--- src/rtl/alu_pipe.sv ---
// Two-stage pipelined ALU: s1 registers the operation, the ALU is combinational
// from s1, and s2 holds the result plus its error bit. Registered Z/V/N flags, sticky error.
module alu_pipe #(
  parameter int WIDTH = 16,
  parameter int LANE  = 4
) (
  input  logic             clk,
  input  logic             rst_n,
  input  logic             in_valid,
  output logic             in_ready,
  input  logic [3:0]       in_op,
  input  logic [WIDTH-1:0] in_a,
  input  logic [WIDTH-1:0] in_b,
  output logic             out_valid,
  input  logic             out_ready,
  output logic [WIDTH-1:0] out_result,
  output logic             out_err,
  output logic [2:0]       flags,
  output logic             err_sticky,
  input  logic             err_clr
);

  localparam int SHW   = $clog2(WIDTH);
  localparam int NLANE = WIDTH / LANE;
  localparam int NBYTE = WIDTH / 8;

  localparam logic [3:0] OP_ADD = 4'h0;
  localparam logic [3:0] OP_SUB = 4'h1;
  localparam logic [3:0] OP_XOR = 4'h2;
  localparam logic [3:0] OP_RED = 4'h3;
  localparam logic [3:0] OP_SLL = 4'h4;
  localparam logic [3:0] OP_SRA = 4'h5;
  localparam logic [3:0] OP_ROR = 4'h6;
  localparam logic [3:0] OP_PAD = 4'h7;
  localparam logic [3:0] OP_LLB = 4'h8;
  localparam logic [3:0] OP_LHB = 4'h9;

  logic             r_s1_valid;
  logic [3:0]       r_s1_op;
  logic [WIDTH-1:0] r_s1_a;
  logic [WIDTH-1:0] r_s1_b;
  logic             r_s2_valid;
  logic [WIDTH-1:0] r_s2_result;
  logic             r_s2_err;
  logic [2:0]       r_flags;
  logic             r_err_sticky;

  logic             w_s1_load;
  logic             w_s1_adv;
  logic [SHW-1:0]   w_amt;
  logic [WIDTH-1:0] w_sum;
  logic [WIDTH-1:0] w_dif;
  logic             w_add_ov;
  logic             w_sub_ov;
  logic [WIDTH-1:0] w_red;
  logic [WIDTH-1:0] w_padd;
  logic [LANE:0]    w_lsum;
  logic [WIDTH-1:0] w_result;
  logic             w_err;
  logic             w_wr_zn;
  logic             w_wr_v;

  // Handshake: a beat moves on a rising edge only when valid && ready; the sender
  // holds its payload while valid && !ready. in_ready depends only on registered
  // state and out_ready, never on in_valid.
  assign w_s1_adv  = r_s1_valid && (!r_s2_valid || out_ready);
  assign in_ready  = !r_s1_valid || w_s1_adv;
  assign w_s1_load = in_valid && in_ready;

  assign w_amt    = r_s1_b[SHW-1:0];
  assign w_sum    = r_s1_a + r_s1_b;
  assign w_dif    = r_s1_a - r_s1_b;
  assign w_add_ov = (r_s1_a[WIDTH-1] == r_s1_b[WIDTH-1]) && (w_sum[WIDTH-1] != r_s1_a[WIDTH-1]);
  assign w_sub_ov = (r_s1_a[WIDTH-1] != r_s1_b[WIDTH-1]) && (w_dif[WIDTH-1] != r_s1_a[WIDTH-1]);

  always_comb begin
    w_red = '0;
    for (int i = 0; i < NBYTE; i++) begin
      w_red = w_red + WIDTH'(r_s1_a[8*i +: 8]) + WIDTH'(r_s1_b[8*i +: 8]);
    end
  end

  // Each lane is summed one bit wider; differing top two bits mean saturation.
  always_comb begin
    w_padd = '0;
    w_lsum = '0;
    for (int i = 0; i < NLANE; i++) begin
      w_lsum = {r_s1_a[i*LANE+LANE-1], r_s1_a[i*LANE +: LANE]}
             + {r_s1_b[i*LANE+LANE-1], r_s1_b[i*LANE +: LANE]};
      if (w_lsum[LANE] != w_lsum[LANE-1]) begin
        w_padd[i*LANE +: LANE] = w_lsum[LANE] ? {1'b1, {(LANE-1){1'b0}}}
                                              : {1'b0, {(LANE-1){1'b1}}};
      end else begin
        w_padd[i*LANE +: LANE] = w_lsum[LANE-1:0];
      end
    end
  end

  always_comb begin
    w_result = '0;
    w_err    = 1'b0;
    w_wr_zn  = 1'b0;
    w_wr_v   = 1'b0;
    case (r_s1_op)
      OP_ADD: begin w_result = w_sum; w_err = w_add_ov; w_wr_zn = 1'b1; w_wr_v = 1'b1; end
      OP_SUB: begin w_result = w_dif; w_err = w_sub_ov; w_wr_zn = 1'b1; w_wr_v = 1'b1; end
      OP_XOR: begin w_result = r_s1_a ^ r_s1_b; w_wr_zn = 1'b1; end
      OP_RED: w_result = w_red;
      OP_SLL: begin w_result = r_s1_a << w_amt; w_wr_zn = 1'b1; end
      OP_SRA: begin w_result = $unsigned($signed(r_s1_a) >>> w_amt); w_wr_zn = 1'b1; end
      // A shift by the full width yields zero, so amount 0 returns a unchanged.
      OP_ROR: begin
        w_result = (r_s1_a >> w_amt) | (r_s1_a << (WIDTH - int'(w_amt)));
        w_wr_zn  = 1'b1;
      end
      OP_PAD: w_result = w_padd;
      OP_LLB: w_result = {r_s1_a[WIDTH-1:8], r_s1_b[7:0]};
      OP_LHB: w_result = {r_s1_b[7:0], r_s1_a[WIDTH-9:0]};
      default: begin w_result = '0; w_err = 1'b1; end
    endcase
  end

  always_ff @(posedge clk or negedge rst_n) begin
    if (!rst_n) begin
      r_s1_valid <= 1'b0;
      r_s1_op    <= '0;
      r_s1_a     <= '0;
      r_s1_b     <= '0;
    end else begin
      if (w_s1_load) begin
        r_s1_valid <= 1'b1;
        r_s1_op    <= in_op;
        r_s1_a     <= in_a;
        r_s1_b     <= in_b;
      end else if (w_s1_adv) begin
        r_s1_valid <= 1'b0;
      end
    end
  end

  always_ff @(posedge clk or negedge rst_n) begin
    if (!rst_n) begin
      r_s2_valid  <= 1'b0;
      r_s2_result <= '0;
      r_s2_err    <= 1'b0;
    end else begin
      if (w_s1_adv) begin
        r_s2_valid  <= 1'b1;
        r_s2_result <= w_result;
        r_s2_err    <= w_err;
      end else if (out_ready) begin
        r_s2_valid  <= 1'b0;
      end
    end
  end

  // flags = {Z, V, N}; a set of err_sticky wins over a simultaneous clear.
  always_ff @(posedge clk or negedge rst_n) begin
    if (!rst_n) begin
      r_flags      <= 3'b000;
      r_err_sticky <= 1'b0;
    end else begin
      if (w_s1_adv && w_wr_zn) begin
        r_flags[2] <= (w_result == '0);
        r_flags[0] <= w_result[WIDTH-1];
      end
      if (w_s1_adv && w_wr_v) begin
        r_flags[1] <= w_err;
      end
      if (w_s1_adv && w_err) begin
        r_err_sticky <= 1'b1;
      end else if (err_clr) begin
        r_err_sticky <= 1'b0;
      end
    end
  end

  assign out_valid  = r_s2_valid;
  assign out_result = r_s2_result;
  assign out_err    = r_s2_err;
  assign flags      = r_flags;
  assign err_sticky = r_err_sticky;

endmodule
--- config.mk ---
export PLATFORM = ihp-sg13g2
export DESIGN_NAME = alu_pipe
export DESIGN_NICKNAME = d
export VERILOG_FILES = /design/src/rtl/alu_pipe.sv
export SDC_FILE = /design/constraint.sdc
export NUM_CORES = 1
export LEC_CHECK = 0
export BUFFER_PORTS_ARGS = -buffer_cell sg13g2_buf_2
export CAP_MARGIN = 5
export CORE_AREA = 20 20 164 309
export CTS_CLUSTER_SIZE = 6
export DETAILED_ROUTE_END_ITERATION = 8
export DIE_AREA = 0 0 184 329
export GPL_TIMING_DRIVEN = 0
export PLACE_DENSITY = 0.5
export REMOVE_ABC_BUFFERS = 1
export SYNTH_ARGS = -nofsm -noshare
export SYNTH_HDL_FRONTEND = slang
export SYNTH_SLANG_ARGS = --single-unit
--- constraint.sdc ---
create_clock -name clk -period 5.9 [get_ports clk]
set_input_delay 1.18 -clock clk [delete_from_list [all_inputs] [get_ports clk]]
set_output_delay 1.18 -clock clk [all_outputs]
set_load 0.05 [all_outputs]
--- ihp-sg13g2_excerpts/config.mk ---
# From ihp-sg13g2/config.mk (excerpt)
# The design's config.mk overrides what is set with ?=.
export DONT_USE_CELLS += \
sg13g2_lgcp_1 \
sg13g2_sighold \
sg13g2_slgcp_1 \
sg13g2_dfrbp_2
export IO_PLACER_V ?= Metal2
export IO_PLACER_H ?= Metal3
export MIN_ROUTING_LAYER    ?= Metal2
export MAX_ROUTING_LAYER    ?= Metal5
--- ihp-sg13g2_excerpts/tech.lef ---
# From ihp-sg13g2/lef/sg13g2_tech.lef (excerpt)
LAYER Metal1
  TYPE ROUTING ;
  DIRECTION HORIZONTAL ;
  PITCH 0.42 ;
  WIDTH 0.16 ;
END Metal1
LAYER Metal2
  TYPE ROUTING ;
  DIRECTION VERTICAL ;
  PITCH 0.48 ;
  WIDTH 0.20 ;
END Metal2
LAYER Metal3
  TYPE ROUTING ;
  DIRECTION HORIZONTAL ;
  PITCH 0.42 ;
  WIDTH 0.20 ;
END Metal3
LAYER Metal4
  TYPE ROUTING ;
  DIRECTION VERTICAL ;
  PITCH 0.48 ;
  WIDTH 0.20 ;
END Metal4
LAYER Metal5
  TYPE ROUTING ;
  DIRECTION HORIZONTAL ;
  PITCH 0.42 ;
  WIDTH 0.20 ;
END Metal5
# From ihp-sg13g2/lef/sg13g2_stdcell.lef (excerpt)
SITE CoreSite
  CLASS CORE ;
  SIZE 0.48 BY 3.78 ;
END CoreSite
--- ihp-sg13g2_excerpts/setRC.tcl ---
# From ihp-sg13g2/setRC.tcl (excerpt)
# Resistance in kohm and capacitance in pF, per um of wire. Final timing uses extracted values instead.
set_layer_rc -layer Metal2 -resistance 2.53519E-03 -capacitance 1.69121E-04
set_layer_rc -layer Metal3 -resistance 1.54329E-03 -capacitance 1.82832E-04
set_layer_rc -layer Metal4 -resistance 6.31424E-04 -capacitance 1.66454E-04
set_layer_rc -layer Metal5 -resistance 6.84051E-04 -capacitance 8.57431E-05
set_wire_rc -signal -resistance 2.07259E-03 -capacitance 1.73072E-04
set_wire_rc -clock -resistance 2.48603E-03 -capacitance 1.44812E-04
--- ihp-sg13g2_excerpts/cells.lib ---
/* Parts of the Liberty data used for synthesis and timing (excerpt, values as in the source).
   Cells: for some kinds of gate, the type with the most total area after synthesis (run 1). Some
   cells of the worst setup path after synthesis (run 1) are included. Delay tables are given for
   some arcs of that path. The other tables are samples, cut to their first index points. Everything
   else is left out. */
/* ihp-sg13g2/lib/sg13g2_stdcell_typ_1p20V_25C.lib */
library (sg13g2_stdcell_typ_1p20V_25C) {
  delay_model : table_lookup;
  capacitive_load_unit (1,pf);
  leakage_power_unit : "1pW";
  time_unit : "1ns";
  voltage_unit : "1V";
  nom_temperature : 25;
  nom_voltage : 1.2;
  operating_conditions (sg13g2_stdcell_typ_1p20V_25C) {
    process : 1;
    temperature : 25;
    voltage : 1.2;
  }
  lu_table_template (TIMING_DELAY_7x7ds1) {
    variable_1 : input_net_transition;
    variable_2 : total_output_net_capacitance;
  }
  power_lut_template (passive_POWER_7x1ds1) {
    variable_1 : input_transition_time;
  }
  cell (sg13g2_dfrbpq_1) {
    area : 48.9888;
    cell_leakage_power : 510.516;
    pin (Q) {
      direction : "output";
      function : "IQ";
      max_capacitance : 0.3;
    }
    pin (CLK) {
      direction : "input";
      capacitance : 0.00276968;
      rise_capacitance : 0.00296935;
      fall_capacitance : 0.00253673;
      internal_power () {
        rise_power (passive_POWER_7x1ds1) {
          index_1 ("0.0186, 0.0966");
          values ( \
            "0.0110468, 0.0106605" \
          );
        }
      }
    }
    pin (D) {
      direction : "input";
      capacitance : 0.00141962;
      rise_capacitance : 0.00140953;
      fall_capacitance : 0.00142972;
    }
    pin (RESET_B) {
      direction : "input";
      capacitance : 0.00508666;
      rise_capacitance : 0.00509659;
      fall_capacitance : 0.00507838;
    }
    ff (IQ,IQN) {
      clear : "RESET_B'";
      clocked_on : "CLK";
      next_state : "D";
    }
  }
  cell (sg13g2_mux2_1) {
    area : 18.144;
    cell_leakage_power : 246.339;
    pin (X) {
      direction : "output";
      function : "(!S*A0)+(S*A1)";
      max_capacitance : 0.3;
    }
    pin (A0) {
      direction : "input";
      capacitance : 0.00278055;
      rise_capacitance : 0.00282301;
      fall_capacitance : 0.00273808;
    }
    pin (A1) {
      direction : "input";
      capacitance : 0.00288461;
      rise_capacitance : 0.0029269;
      fall_capacitance : 0.00284232;
    }
    pin (S) {
      direction : "input";
      capacitance : 0.00505031;
      rise_capacitance : 0.00509659;
      fall_capacitance : 0.00500403;
    }
  }
  cell (sg13g2_nand3b_1) {
    area : 12.7008;
    pin (Y) {
      direction : "output";
      function : "!(!A_N*B*C)";
      max_capacitance : 0.3;
      timing () {
        related_pin : "A_N";
        timing_sense : positive_unate;
        timing_type : combinational;
        cell_fall (TIMING_DELAY_7x7ds1) {
          index_1 ("0.0186, 0.0966, 0.174, 0.3294, 0.6408, 1.263, 2.5074");
          index_2 ("0.001, 0.0234, 0.039, 0.0648, 0.108, 0.18, 0.3");
          values ( \
            "0.0761481, 0.214057, 0.307378, 0.461502, 0.71923, 1.14883, 1.86472", \
            "0.107709, 0.245637, 0.339225, 0.493611, 0.751407, 1.18122, 1.89755", \
            "0.127132, 0.265134, 0.35891, 0.513288, 0.772956, 1.2013, 1.91731", \
            "0.155041, 0.292877, 0.386609, 0.541097, 0.799201, 1.22905, 1.94541", \
            "0.192686, 0.330485, 0.424028, 0.578499, 0.836764, 1.26663, 1.98261", \
            "0.239366, 0.381156, 0.473999, 0.627672, 0.88559, 1.31557, 2.03175", \
            "0.293573, 0.447047, 0.540555, 0.693723, 0.950757, 1.38022, 2.09688" \
          );
        }
      }
    }
    pin (A_N) {
      direction : "input";
      capacitance : 0.00222256;
      rise_capacitance : 0.00225252;
      fall_capacitance : 0.00219259;
    }
    pin (B) {
      direction : "input";
      capacitance : 0.00297309;
      rise_capacitance : 0.00307879;
      fall_capacitance : 0.00286738;
    }
    pin (C) {
      direction : "input";
      capacitance : 0.00298984;
      rise_capacitance : 0.00311115;
      fall_capacitance : 0.00286853;
    }
  }
  cell (sg13g2_nor2_1) {
    area : 7.2576;
    cell_leakage_power : 82.9235;
    pin (Y) {
      direction : "output";
      function : "!(A+B)";
      max_capacitance : 0.3;
    }
    pin (A) {
      direction : "input";
      capacitance : 0.00304068;
      rise_capacitance : 0.00301218;
      fall_capacitance : 0.00306918;
    }
    pin (B) {
      direction : "input";
      capacitance : 0.00291906;
      rise_capacitance : 0.00299277;
      fall_capacitance : 0.00284534;
    }
  }
  cell (sg13g2_o21ai_1) {
    area : 9.072;
    cell_leakage_power : 126.64;
    pin (Y) {
      direction : "output";
      function : "!((A1+A2)*B1)";
      max_capacitance : 0.3;
    }
    pin (A1) {
      direction : "input";
      capacitance : 0.00337155;
      rise_capacitance : 0.00346418;
      fall_capacitance : 0.00327892;
    }
    pin (A2) {
      direction : "input";
      capacitance : 0.0033406;
      rise_capacitance : 0.00352754;
      fall_capacitance : 0.00315366;
    }
    pin (B1) {
      direction : "input";
      capacitance : 0.00320963;
      rise_capacitance : 0.00329962;
      fall_capacitance : 0.00311964;
    }
  }
}
# After elaboration in Yosys (flattened, before gate mapping)
# Cells that the tools add are included.
# totals
reg_bits,59
inputBits,41
out_inout_bits,23
word_cells,80
# classes
n_addsub,10
n_eq_ne,17
shift,4
mux,18
bitwise,2
n_reduce_logical,19
# ops
op,n
case mux 16 bit (10 select lines),1
2-to-1 mux 4 bit,8
<< shifter 16 x 32 -> 16 bit,1
adder 4 x 4 -> 5 bit,4
adder 16 bit,1
"== test 4 x 3 -> 1 bit, second input constant",4
logical NOT 16 bit,1
bitwise OR 16 bit,1
<< shifter 16 x 4 -> 16 bit,1
right shift 16 x 4 -> 16 bit,1
>>> shifter 16 x 4 -> 16 bit,1
subtractor 16 bit,1
XOR 16 bit,1
adder 10 x 8 -> 11 bit,1
adder 9 x 8 -> 10 bit,1
adder 8 x 8 -> 9 bit,1
"== test 4 x 2 -> 1 bit, second input constant",2
"== test 4 bit, second input constant",2
2-to-1 mux 1 bit,8
OR reduction 8 bit,1
logical AND 1 bit,7
inequality test 1 bit,7
nonzero test 2 bit,3
OR reduction 6 bit,1
other kinds (8),10

# Depth between registers and ports, before layout
# Gate-level depths: netlist (run 1).
# logic_depth
ltp_word,6
ltp_mapped,16
ltp_nobuf,12

# Least setup slack after synthesis (run 1)
# OpenSTA, ideal clock, no wires.
# synth_path
kind,input -> output
start,input port out_ready
end,output port in_ready
arrival_ns,1.580
required_ns,4.720
setup_slack_ns,3.140
stages,1
cell_sequence,nand3b_1
# synth_between
elab_chain_cells,3
# synth_rtl
element,line_no,source
from (decl),15,"input logic out_ready,"
logical OR 1 bit,66,assign w_s1_adv = r_s1_valid && (!r_s2_valid || out_ready);
logical AND 1 bit,66,
logical OR 1 bit,67,assign in_ready = !r_s1_valid || w_s1_adv;
to (decl),10,"output logic in_ready,"
# Every way passes these cells.

# Worst setup path in the final report (run 1)
# layout_path
start,register r_s1_a[4]
end,register r_flags[2] (netlist: flags[2])
# layout_between
elab_chain_cells,5
# layout_rtl
element,line_no,source
from (decl),40,logic [WIDTH-1:0] r_s1_a;
from (signal assigned),133,r_s1_a <= in_a;
adder 8 x 8 -> 9 bit or adder 4 x 4 -> 5 bit (tied branches),"79, 89",
adder 9 x 8 -> 10 bit (tied with other cells),79,w_red = w_red + WIDTH'(r_s1_a[8*i +: 8]) + WIDTH'(r_s1_b[8*i +: 8]);
adder 10 x 8 -> 11 bit or 2-to-1 mux 4 bit (tied branches),"79, 90",
case mux 16 bit (10 select lines) *,104,case (r_s1_op)
logical NOT 16 bit *,164,r_flags[2] <= (w_result == '0);
to (signal assigned),164,
to (decl),45,logic [2:0] r_flags;
# Mark *: on every way between the ends. The rest lies on a longest branch, timed or not.
# A chain may end at the register's enable or synchronous reset.

# The excerpt's cells in the synthesized netlist (run 1)
# synth_cell_usage
cell_type,n,total_area_um2
dfrbpq_1,59,2890.3
mux2_1,99,1796.3
o21ai_1,131,1188.4
nor2_1,131,950.7
nand3b_1,6,76.2
types not in the excerpt (33),865,8871.2
total,1291,15773.1

# Worst setup path after synthesis (run 1), arc by arc
# OpenSTA, ideal clock, no wires.
# synth_path_start
kind,input -> output
input_arrival_ns,1.1800
# synth_arcs
cell_type,pins,edges,input_slew_ns,fanout,output_load_pF,cell_delay_ns,t_out_ns
nand3b_1,A_N -> Y,fall -> fall,0.0000,3,0.0558,0.3999,1.5799
# synth_capture
arrival_ns,1.5799
required_ns,4.7200
setup_slack_ns,3.1401

==> flow_metrics.tcl, run 1 <==
set metrics [dict create \
    overflow 0 \
    p_clk_share_pct 21.0 \
    r2r_end "flags[2]$_DFFE_PN0P_" \
    cts_hold_buffers 0 \
    drv_fanout 1 \
    die-width_um 184 \
    tightestPinTransition_ns 1.22 \
    r2r_slack_ns 2.46 \
    finalHoldViolCount 0 \
    coreArea_um2 40700 \
    synth_area_um2 15800 \
    io_buffers 63 \
    reg2reg_from "r_s1_a[4]$_DFFE_PN0P_" \
    areaGrowthSynthToFinish_pct 9.28 \
    cts_buffers 17 \
    drt_pass1_iterations 5 \
    metal2_length_mm 27.5 \
    synth_seq_cells 59 \
    hpwl_mm 48.8 \
    grt_pass1_vias 9751 \
    drtAntennaViolNets 0 \
    cts_max_path_buffers 2 \
    clock_sinks 59 \
    die_area_um2 60500 \
    synth_top_flop_cell "dfrbpq_1" \
    globalplace.congestion 0.550 \
    synth_warnings 1 \
    fp-row-count 75 \
    finClkSkew_ns 0.0138 \
    cts_resized 0 \
    fin_crit_ns 3.44 \
    p_seq_share_pct 24.2 \
    ios 64 \
    num_vias 10860 \
    setup_viol 0 \
    worst-setup-path-type "flop to flop" \
    p_int_mw 1.64 \
    routed_wl_mm 58.7 \
    drv_cap 0 \
    n_tap_cell 0 \
    finalSetupTns_ns 0 \
    grt_max_degree 17 \
    dr_wl_metal4_mm 9.78 \
    min_to "out_result[8]$_DFFE_PN0P_" \
    top_layer "Metal5" \
    fillers 2725 \
    outcome "finished with violations" \
    multiInputGateArea_um2 11500 \
    critical_path_arrival_ns 3.55 \
    timing.final.max_slew_violations 0 \
    die_h_um 329 \
    p_per_area_nw_per_um2 165 \
    hold_ws_ns 0.278 \
    routedWlPerCell_um 41.5 \
    violations "fanout limit" \
    grt_pass1_wl_mm 82.0 \
    clock_latency_ns 0.23 \
    start_util_pct 38.8 \
    yosysSeqAreaShare_pct 18.3 \
    register_area_um2 2890 \
    max_freq_mhz 290 \
    drtIter0Drc 1125 \
    n_antenna_cell 0 \
    avgSynthCellArea_um2 12.2 \
    switchingPower_mw 1.21 \
    worstRegToRegCells 14 \
    drive_gt1_share_pct 6.29 \
    netlist_instances 1291 \
    path_clk_slew_ns 0.03 \
    post-cts-setup-buffers 0 \
    endpoint_kind "flop" \
    cts_tree "built" \
    hold_path.class "flop to flop" \
    min-delay-start "out_result[8]$_DFFE_PN0P_" \
    fin_crit_sh_pct 58.4 \
    drc 0 \
    min_path_cells 2 \
    crit_fanout 8 \
    ir_worst_vdd_mv 2.76 \
    start_kind "flop" \
    leakage_nw 1520 \
    via_per_inst 7.67 \
    power_frac_comb_pct 54.8 \
    track_usage_pct 12.9 \
    clock-root-buffer "buf_16" \
    slew_headroom_pct 51.2 \
    synth_cell_type_count 38 \
    antenna_found_initial 0 \
    htreeDepth 4 \
    swShare_pct 42.5 \
    nets 1453 \
    rsz0062_at_grt "no" \
    dr_wl_metal3_mm 21.2 \
    cp.required_ns 6.01 \
]
==> metal layers <==
layer	up-vias	global-route usage, %
Metal1	4888	-
Metal2	5125	34.4
Metal3	828	16.3
Metal4	19	3.64
Metal5	-	0
==> worst max path at each step <==
stage / from / endpoint / slack (ns) / cells after the start
finish: r_s1_a[4]$_DFFE_PN0P_ / flags[2]$_DFFE_PN0P_ / 2.46 / 14
global route: r_s1_a[4]$_DFFE_PN0P_ / flags[2]$_DFFE_PN0P_ / 2.16 / 14
CTS: r_s1_a[4]$_DFFE_PN0P_ / flags[2]$_DFFE_PN0P_ / 2.40 / 14
detailed placement: r_s1_a[4]$_DFFE_PN0P_ / flags[2]$_DFFE_PN0P_ / 2.45 / 14
global placement: r_s1_b[1]$_DFFE_PN0P_ / flags[2]$_DFFE_PN0P_ / 1.65 / 12
floorplan: r_s1_b[1]$_DFFE_PN0P_ / flags[2]$_DFFE_PN0P_ / 2.89 / 12
==> registers in the layout (all words and copies together) (netlist names) <==
register and cells:
err_sticky 1, flags 3, out_err 1, out_result 16, out_valid 1, r_s1_a 16, r_s1_b 16, r_s1_op 4
r_s1_valid 1
==> final cells by class <==
| cell class | count | share of cell area, % |
|---|---|---|
| Inverter | 40 | 1.26 |
| Timing Repair Buffer | 234 | 10.5 |
| Sequential cell | 59 | 16.8 |
| Multi-Input combinational cell | 1060 | 66.8 |
| Clock inverter | 5 | 0.158 |
| Clock buffer | 17 | 4.47 |
==> placed cells by master, fill, tap and decap left out, types with 2 or more instances in the layout <==
| master | synthesis | layout |
|---|---|---|
| a21o_1 | 26 | 26 |
| a21oi_1 | 89 | 89 |
| a221oi_1 | 42 | 42 |
| a22oi_1 | 33 | 33 |
| and2_1 | 30 | 30 |
| and3_1 | 15 | 15 |
| and4_1 | 5 | 5 |
| buf_1 | 105 | 171 |
| buf_16 | 1 | 17 |
| buf_2 | 17 | 63 |
| dfrbpq_1 | 59 | 59 |
| inv_1 | 40 | 45 |
| mux2_1 | 99 | 99 |
| mux4_1 | 16 | 16 |
| nand2_1 | 130 | 130 |
| nand2b_1 | 31 | 31 |
| nand3_1 | 51 | 51 |
| nand3b_1 | 6 | 6 |
| nand4_1 | 27 | 27 |
| nor2_1 | 131 | 131 |
| nor2b_1 | 28 | 28 |
| nor2b_2 | 2 | 2 |
| nor3_1 | 49 | 49 |
| nor4_1 | 15 | 15 |
| nor4_2 | 2 | 2 |
| o21ai_1 | 131 | 131 |
| or2_1 | 22 | 22 |
| or3_1 | 9 | 9 |
| or4_1 | 5 | 5 |
| xnor2_1 | 41 | 41 |
| xor2_1 | 20 | 20 |
==> power groups by stage <==
stage	logic (mW)	clock network [mW]	registers, mW
2_1_floorplan	0.866	0	0.864
3_3_place_gp	1.32	0	0.843
3_5_place_dp	1.53	0	0.696
4_1_cts	1.53	0.612	0.692
5_1_grt	1.67	0.630	0.698
6_report	1.56	0.598	0.691
==> critical path: stages (launching register included) <==
cell      delay (ns)
dfrbpq_1        0.16
buf_1           0.24
buf_1           0.24
xnor2_1         0.45
xnor2_1         0.49
mux2_1          0.25
a22oi_1         0.12
nand2_1         0.08
a21oi_2         0.19
nor2_1          0.16
mux2_1          0.17
a221oi_1        0.28
nand4_1         0.17
nor4_2          0.17
a21o_1          0.14
==> metrics by stage <==
stage / cells / power, mW / setup slack [ns] / instance area [µm²] / utilization (%)
after detailed placement: 1393 / 2.23 / 2.45 / 16400 / 40.4
after CTS: 1415 / 2.84 / 2.40 / 17200 / 42.4
after global routing: 1415 / 3.00 / 2.16 / 17200 / 42.4
after floorplan: 1159 / 1.73 / 2.89 / 14600 / -
final: 1415 / 2.85 / 2.46 / 17200 / 42.4
after global placement: 1222 / 2.16 / 1.65 / 15200 / 37.4
==> cells in the mapped netlist (all sizes together), types with 22 or more instances <==
cell    count  area (µm²)
or2        22         200
o21ai     131        1190
and2       31         283
a21oi      90         822
buf       132        1150
nor3       50         461
nand2b     31         281
a221oi     42         610
a21o       26         330
xnor2      41         595
mux2      100        1820
nand3      51         463
dfrbpq     59        2890
nor2b      30         279
nand4      27         294
inv        40         218
nor2      132         962
nand2     130         943
a22oi      33         358
==> kinds of logic after synthesis <==
kind of cell	after synthesis	share of synthesized area, %
XOR/XNOR	61	5.61
multiplexers	116	15.4
buffers and inverters	172	8.65
AND/OR/NAND/NOR	561	31.1
AO/OA/AOI/OAI	322	21.0
flip-flops	59	18.3
Power figures use the tool's default switching activity.
==> run 2: changes to the inputs <==
--- a/config.mk
+++ b/config.mk
@@ -5,14 +5,15 @@
 export SDC_FILE = /design/constraint.sdc
 export NUM_CORES = 1
 export LEC_CHECK = 0
+export ABC_AREA = 1
 export BUFFER_PORTS_ARGS = -buffer_cell sg13g2_buf_2
 export CAP_MARGIN = 5
-export CORE_AREA = 20 20 164 309
+export CORE_AREA = 20 20 150 282
 export CTS_CLUSTER_SIZE = 6
 export DETAILED_ROUTE_END_ITERATION = 8
-export DIE_AREA = 0 0 184 329
+export DIE_AREA = 0 0 170 302
 export GPL_TIMING_DRIVEN = 0
-export PLACE_DENSITY = 0.5
+export PLACE_DENSITY = 0.53
 export REMOVE_ABC_BUFFERS = 1
 export SYNTH_ARGS = -nofsm -noshare
 export SYNTH_HDL_FRONTEND = slang
==> constraint.sdc (replaced) <==
create_clock -name clk -period 2.9 [get_ports clk]
set_input_delay 0.58 -clock clk [delete_from_list [all_inputs] [get_ports clk]]
set_output_delay 0.58 -clock clk [all_outputs]
set_load 0.05 [all_outputs]
==> run 2 against run 1 <==
Effect of this change:
- the flow still finishes with violations (fanout limit)
- synthesized cell count shrank 6.8%
- register-to-register slack lost 2.3 ns
- via count shrank 18%
- total power grew 79%
- clock power grew 97%
- sequential power grew 110%
- largest cell class unchanged
- critical endpoint unchanged
- routed wire length shrank 27%
- clock skew shrank 0.0056 ns
- global-route usage shrank 1.7 points
==> flow_metrics.tcl, run 2 <==
set metrics [dict create \
    outcome "finished with violations" \
    violations "fanout limit" \
    cts_hold_buffers 0 \
    synth.most_common_cell "nand2_1" \
    synth_warnings 1 \
    routedWlPerCell_um 31.5 \
    path_clk_slew_ns 0.03 \
    yosys.area.top_type_share_pct 22.4 \
    grt_pass1_vias 7939 \
    dp_slack_ns -0.951 \
    setup_viol 0 \
    synth_cell_type_count 36 \
    grt_pass1_wl_mm 60.4 \
    max_freq_mhz 368 \
    fin_cells 1353 \
    ios 64 \
    critPathSlowestCell "dfrbpq_2" \
    leakage_nw 1200 \
    drt_pass1_iterations 4 \
    htreeDepth 4 \
    clock_latency_ns 0.30 \
    clock-root-buffer "buf_8" \
    p_per_area_nw_per_um2 340 \
    n_tap_cell 0 \
    final_cell_mix "nand2_1, nor2_1, a21oi_1" \
    dpl.cell_count 1284 \
    placed_area_um2 13300 \
    start_kind "flop" \
    overflow 0 \
    yosysSeqAreaShare_pct 22.4 \
    clock_sinks 59 \
    areaGrowthSynthToFinish_pct 16.6 \
    ir_worst_vdd_mv 9.60 \
    drive_gt1_share_pct 17.4 \
    synth_top_cell_by_area "dfrbpq_1" \
    via_per_inst 6.55 \
    synth_area_um2 12900 \
    worst-setup-path-type "flop to flop" \
    coreArea_um2 33300 \
    drc 0 \
    drtAntennaViolNets 0 \
    utilization_pct 45.2 \
    synth_seq_cells 59 \
    cts_buffers 17 \
    netlist_instances 1203 \
    hold_path.class "flop to flop" \
    critPathMaxStageDelay_ns 0.24 \
    fin_crit_sh_pct 93.8 \
    fin_area_um2 15000 \
    setup_ws_ns 0.181 \
    finalHoldViolCount 0 \
    critical_path_arrival_ns 2.90 \
    antenna_found_initial 0 \
    cts_max_path_buffers 2 \
    io_buffers 63 \
    tightestPinTransition_ns 0.518 \
    slew_headroom_pct 79.3 \
    die-width_um 170 \
    drtIter0Drc 902 \
    globalplace.congestion 0.493 \
    num_vias 8868 \
    fp-row-count 68 \
    drv_fanout 1 \
    die_area_um2 51300 \
    synth_top_flop_cell "dfrbpq_1" \
    synth_common_cells "nand2_1, nor2_1, a21oi_1" \
    metal2_length_mm 22.1 \
    cp.required_ns 3.08 \
    synth.area.top_cells "dfrbpq_1, nand2_1, a21oi_1" \
    track_usage_pct 11.2 \
    endpoint_kind "flop" \
    cpMostUsedCell "nand2_2" \
    hpwl_mm 35.5 \
    n_antenna_cell 0 \
    fin_crit_ns 2.72 \
    drv_cap 0 \
    dr_wl_metal3_mm 14.0 \
    cts_tree "built" \
    nets 1391 \
    dr_wl_metal4_mm 6.47 \
    final_common_cell "nand2_1" \
    start_util_pct 38.7 \
    timing.final.max_slew_violations 0 \
    avgSynthCellArea_um2 10.7 \
    finClkSkew_ns 0.00819 \
    grt_max_degree 17 \
    crit_fanout 5 \
    die_h_um 302 \
    fillers 2239 \
    routed_wl_mm 42.6 \
]
==> run 2: final timing paths <==
kind	start	to	slack, ns	cells after the start
hold reg to reg	out_result[1]$_DFFE_PN0P_	out_result[1]$_DFFE_PN0P_	0.29	2
max in group asynchronous	rst_n	r_s1_a[6]$_DFFE_PN0P_	1.70	4
setup reg to reg	r_s1_b[1]$_DFFE_PN0P_	flags[2]$_DFFE_PN0P_	0.18	26
setup / recovery	r_s1_b[1]$_DFFE_PN0P_	flags[2]$_DFFE_PN0P_	0.18	26
min in group asynchronous	rst_n	r_s1_valid$_DFFE_PN0P_	0.67	2
hold / removal	out_result[1]$_DFFE_PN0P_	out_result[1]$_DFFE_PN0P_	0.29	2
==> run 2: cell families after synthesis <==
family / share of synthesized area (%)
compound gates: 18.3
simple gates: 41.6
xor+xnor: 4.05
mux: 2.25
flops: 22.4
buf+inv: 11.4
==> run 2: power breakdown <==
| group | total, mW | internal (mW) | switching [mW] |
|---|---|---|---|
| combinational | 2.47 | 0.871 | 1.59 |
| clock | 1.18 | 0.831 | 0.347 |
| sequential | 1.47 | 1.34 | 0.129 |
==> run 2: per-layer routing <==
layer   global-route usage [%]  part of all wire, %  vias to the layer above
Metal2                    32.3                   52                     4077
Metal3                    12.5                   33                      533
Metal5                       0                0.080                        -
Metal1                       -                    -                     4248
Metal4                    2.80                   15                       10
==> run 2: cell type report <==
cell class	count	area, µm²	area share (%)
Clock buffer	17	749	4.98
Clock inverter	5	27.2	0.181
Inverter	131	789	5.25
Multi-Input combinational cell	949	8710	57.9
Sequential cell	59	2900	19.2
Timing Repair Buffer	192	1870	12.5
==> run 2: what timing repair did <==
action | 4_1_cts | 5_1_grt
endpoints found under the setup margin | 18 | 9
setup buffers | 20 | 32
gates resized for setup | 43 | 74
pin swaps | 10 | 33
==> run 2: through the flow <==
step | hold WS [ns] | TNS, ns | power (mW)
3_5_place_dp | 0.283 | -10.28 | 3.71
2_1_floorplan | 0.275 | 0 | 3.01
5_1_grt | 0.312 | -0.0262 | 5.40
3_3_place_gp | 0.279 | -5.13 | 3.63
4_1_cts | 0.292 | 0 | 4.98
6_report | 0.287 | 0 | 5.11
==> run 2: critical path: cells and delay by family, from the launching register on <==
kind                   cells  cell delay [ns]
AND/OR/NAND/NOR           22             1.74
XOR/XNOR                   1             0.23
buffers and inverters      3             0.37
flip-flops                 1             0.24
==> run 3: changes to the inputs <==
==> constraint.sdc (replaced) <==
create_clock -name clk -period 2.9 [get_ports clk]
set_input_delay 0.145 -clock clk [delete_from_list [all_inputs] [get_ports clk]]
set_output_delay 0.145 -clock clk [all_outputs]
set_load 0.05 [all_outputs]
==> run 3 against run 2 <==
Effect of this change:
- the run still ends with fanout limit unresolved
- largest power group unchanged
- total power rose by 0.35%
- hold slack worse by 0.25 ns
- largest cell class unchanged
- core utilization up 1.6 points
- fmax barely moved
- clock skew shrank 0.00095 ns
- die area unchanged
- register-to-register slack is essentially flat
- routed wire length up 0.13%
- via count grew 0.47%
- non-clock buffer count grew 33
==> flow_metrics.tcl, run 3 (synthesis gave the netlist of run 2 again) <==
set metrics [dict create \
    outcome "finished with violations" \
    violations "fanout limit" \
    hold_ws_ns 0.0358 \
    hpwl_mm 35.5 \
    clock-root-buffer "buf_8" \
    ios 64 \
    crit_chain "buf_8 -> buf_16 -> buf_16 -> inv_16 -> buf_16 -> buf_8 -> nand2_2 -> nand2_2 -> o21ai_1 -> o21ai_1 -> o21ai_1 -> a22oi_1 -> nor3_2 -> nand3_1 -> nand2b_2 -> nor2b_2 -> nand2_2 -> nor2_2 -> nand3_1 -> nor3_2 -> nand3_1 -> nor2_2 -> nand2_2 -> nand2_1" \
    fp-row-count 68 \
    worst-setup-path-type "flop to flop" \
    path_clk_slew_ns 0.03 \
    crit_path_start "r_s1_b[0]$_DFFE_PN0P_" \
    routed_wl_mm 42.7 \
    grt_pass1_wl_mm 60.6 \
    path_buf_inv 6 \
    via_per_inst 6.43 \
    worstRegToRegCells 24 \
    cts_tree "built" \
    grt_pass1_vias 7999 \
    drv_cap 0 \
    ir_worst_vdd_mv 9.57 \
    fin_crit_ns 2.72 \
    tightestPinTransition_ns 0.505 \
    critPathMaxStageDelay_ns 0.23 \
    clock_latency_ns 0.30 \
    crit_fanout 8 \
    p_per_area_nw_per_um2 329 \
    critPathSlowestCell "o21ai_1" \
    cts_max_path_buffers 2 \
    num_vias 8910 \
    drc 0 \
    io_buffers 63 \
    placed_area_um2 13300 \
    final_cell_mix "nand2_1, nor2_1, a21oi_1" \
    coreArea_um2 33300 \
    cts_buffers 17 \
    routedWlPerCell_um 30.8 \
    cpMostUsedCell "nand2_2" \
    nets 1424 \
    clock_sinks 59 \
    fin_area_um2 15600 \
    overflow 0 \
    critical_path_arrival_ns 2.90 \
    n_tap_cell 0 \
    track_usage_pct 11.2 \
    drtIter0Drc 838 \
    finClkSkew_ns 0.00724 \
    die-width_um 170 \
    n_antenna_cell 0 \
    critical_path.top_delay_family "simple AND/OR/NAND/NOR gates" \
    hold_path.class "input port to flop" \
    reg2reg_from "r_s1_b[0]$_DFFE_PN0P_" \
    slew_headroom_pct 79.9 \
    leakage_nw 1180 \
    path_depth 24 \
    die_h_um 302 \
    drt_pass1_iterations 5 \
    max_freq_mhz 368 \
    areaGrowthSynthToFinish_pct 20.6 \
    start_kind "flop" \
    timing.final.max_slew_violations 0 \
    globalplace.congestion 0.493 \
    endpoint_kind "flop" \
    crit_path_end "flags[2]$_DFFE_PN0P_" \
    drv_fanout 1 \
    drtAntennaViolNets 0 \
    utilization_pct 46.7 \
    dpl.cell_count 1284 \
    die_area_um2 51300 \
    fin_crit_sh_pct 93.8 \
    antenna_found_initial 0 \
    r2r_end "flags[2]$_DFFE_PN0P_" \
    r2r_slack_ns 0.18 \
    setup_viol 0 \
    drive_gt1_share_pct 17.0 \
    cp.required_ns 3.08 \
    finalHoldViolCount 0 \
    fin_cells 1386 \
    final_common_cell "nand2_1" \
    grt_max_degree 17 \
    start_util_pct 38.7 \
    htreeDepth 4 \
]
==> run 3: cell types whose count changed in the layout (fill, tap and decap cells not counted), sizes merged <==
cell | previous run | this run
dlygate4sd3 | 0 | 34
buf | 209 | 208
==> run 3: metal layers <==
| layer | up-vias | GRT usage (%) | wire, µm |
|---|---|---|---|
| Metal3 | 503 | 12.5 | 14100 |
| Metal2 | 4092 | 32.3 | 22100 |
| Metal5 | - | 0 | 16 |
| Metal4 | 6 | 2.80 | 6460 |
| Metal1 | 4309 | - | - |
==> run 3: layout make-up <==
class,count,area [µm²]
Clock buffer,17,749
Fill cell,2203,17700
Inverter,131,789
Clock inverter,5,27.2
Multi-Input combinational cell,949,8710
Sequential cell,59,2900
Timing Repair Buffer,225,2400
==> run 3: through the flow <==
stage	power (mW)	setup TNS, ns	worst slack [ns]
global placement	3.63	-5.13	-0.884
CTS	4.99	0	0.00637
finish	5.13	0	0.180
floorplan	3.01	0	0.211
global route	5.42	-0.0176	-0.0176
detailed placement	3.71	-10.28	-0.951
==> run 3: how the worst min path moves through the flow <==
stage                              start                        end  slack, ns  cells after the start
2_1_floorplan                      rst_n     err_sticky$_DFFE_PN0P_       0.24                      0
3_3_place_gp   out_result[1]$_DFFE_PN0P_  out_result[1]$_DFFE_PN0P_       0.28                      2
3_5_place_dp   out_result[1]$_DFFE_PN0P_  out_result[1]$_DFFE_PN0P_       0.28                      2
4_1_cts                         in_a[13]     r_s1_a[13]$_DFFE_PN0P_      0.002                      3
5_1_grt                         in_op[3]     r_s1_op[3]$_DFFE_PN0P_      0.007                      3
6_report                        in_op[3]     r_s1_op[3]$_DFFE_PN0P_       0.04                      3
==> run 3: report_power, final <==
part / total, mW / internal, mW / switching [mW]
Combinational: 2.49 / 0.891 / 1.60
Clock: 1.17 / 0.830 / 0.341
Sequential: 1.47 / 1.34 / 0.129
Total: 5.13 / 3.06 / 2.07
==> run 3: repair_timing <==
action | 4_1_cts | 5_1_grt
hold endpoints to repair | 21 | 13
hold buffers | 21 | 13
gates resized for setup | 43 | 73
setup endpoints to repair | 18 | 9
setup buffers | 20 | 31
pin swaps | 10 | 33
==> run 3: worst register-to-register path, stage delays in order, from the launching register on <==
cell and delay, ns:
dfrbpq_2 0.19, buf_8 0.08, buf_16 0.07, buf_16 0.08
inv_16 0.03, buf_16 0.08, buf_8 0.09, nand2_2 0.04
nand2_2 0.05, o21ai_1 0.15, o21ai_1 0.12, o21ai_1 0.23
a22oi_1 0.17, nor3_2 0.12, nand3_1 0.20, nand2b_2 0.18
nor2b_2 0.07, nand2_2 0.08, nor2_2 0.06, nand3_1 0.13
nor3_2 0.12, nand3_1 0.10, nor2_2 0.08, nand2_2 0.04
nand2_1 0.03
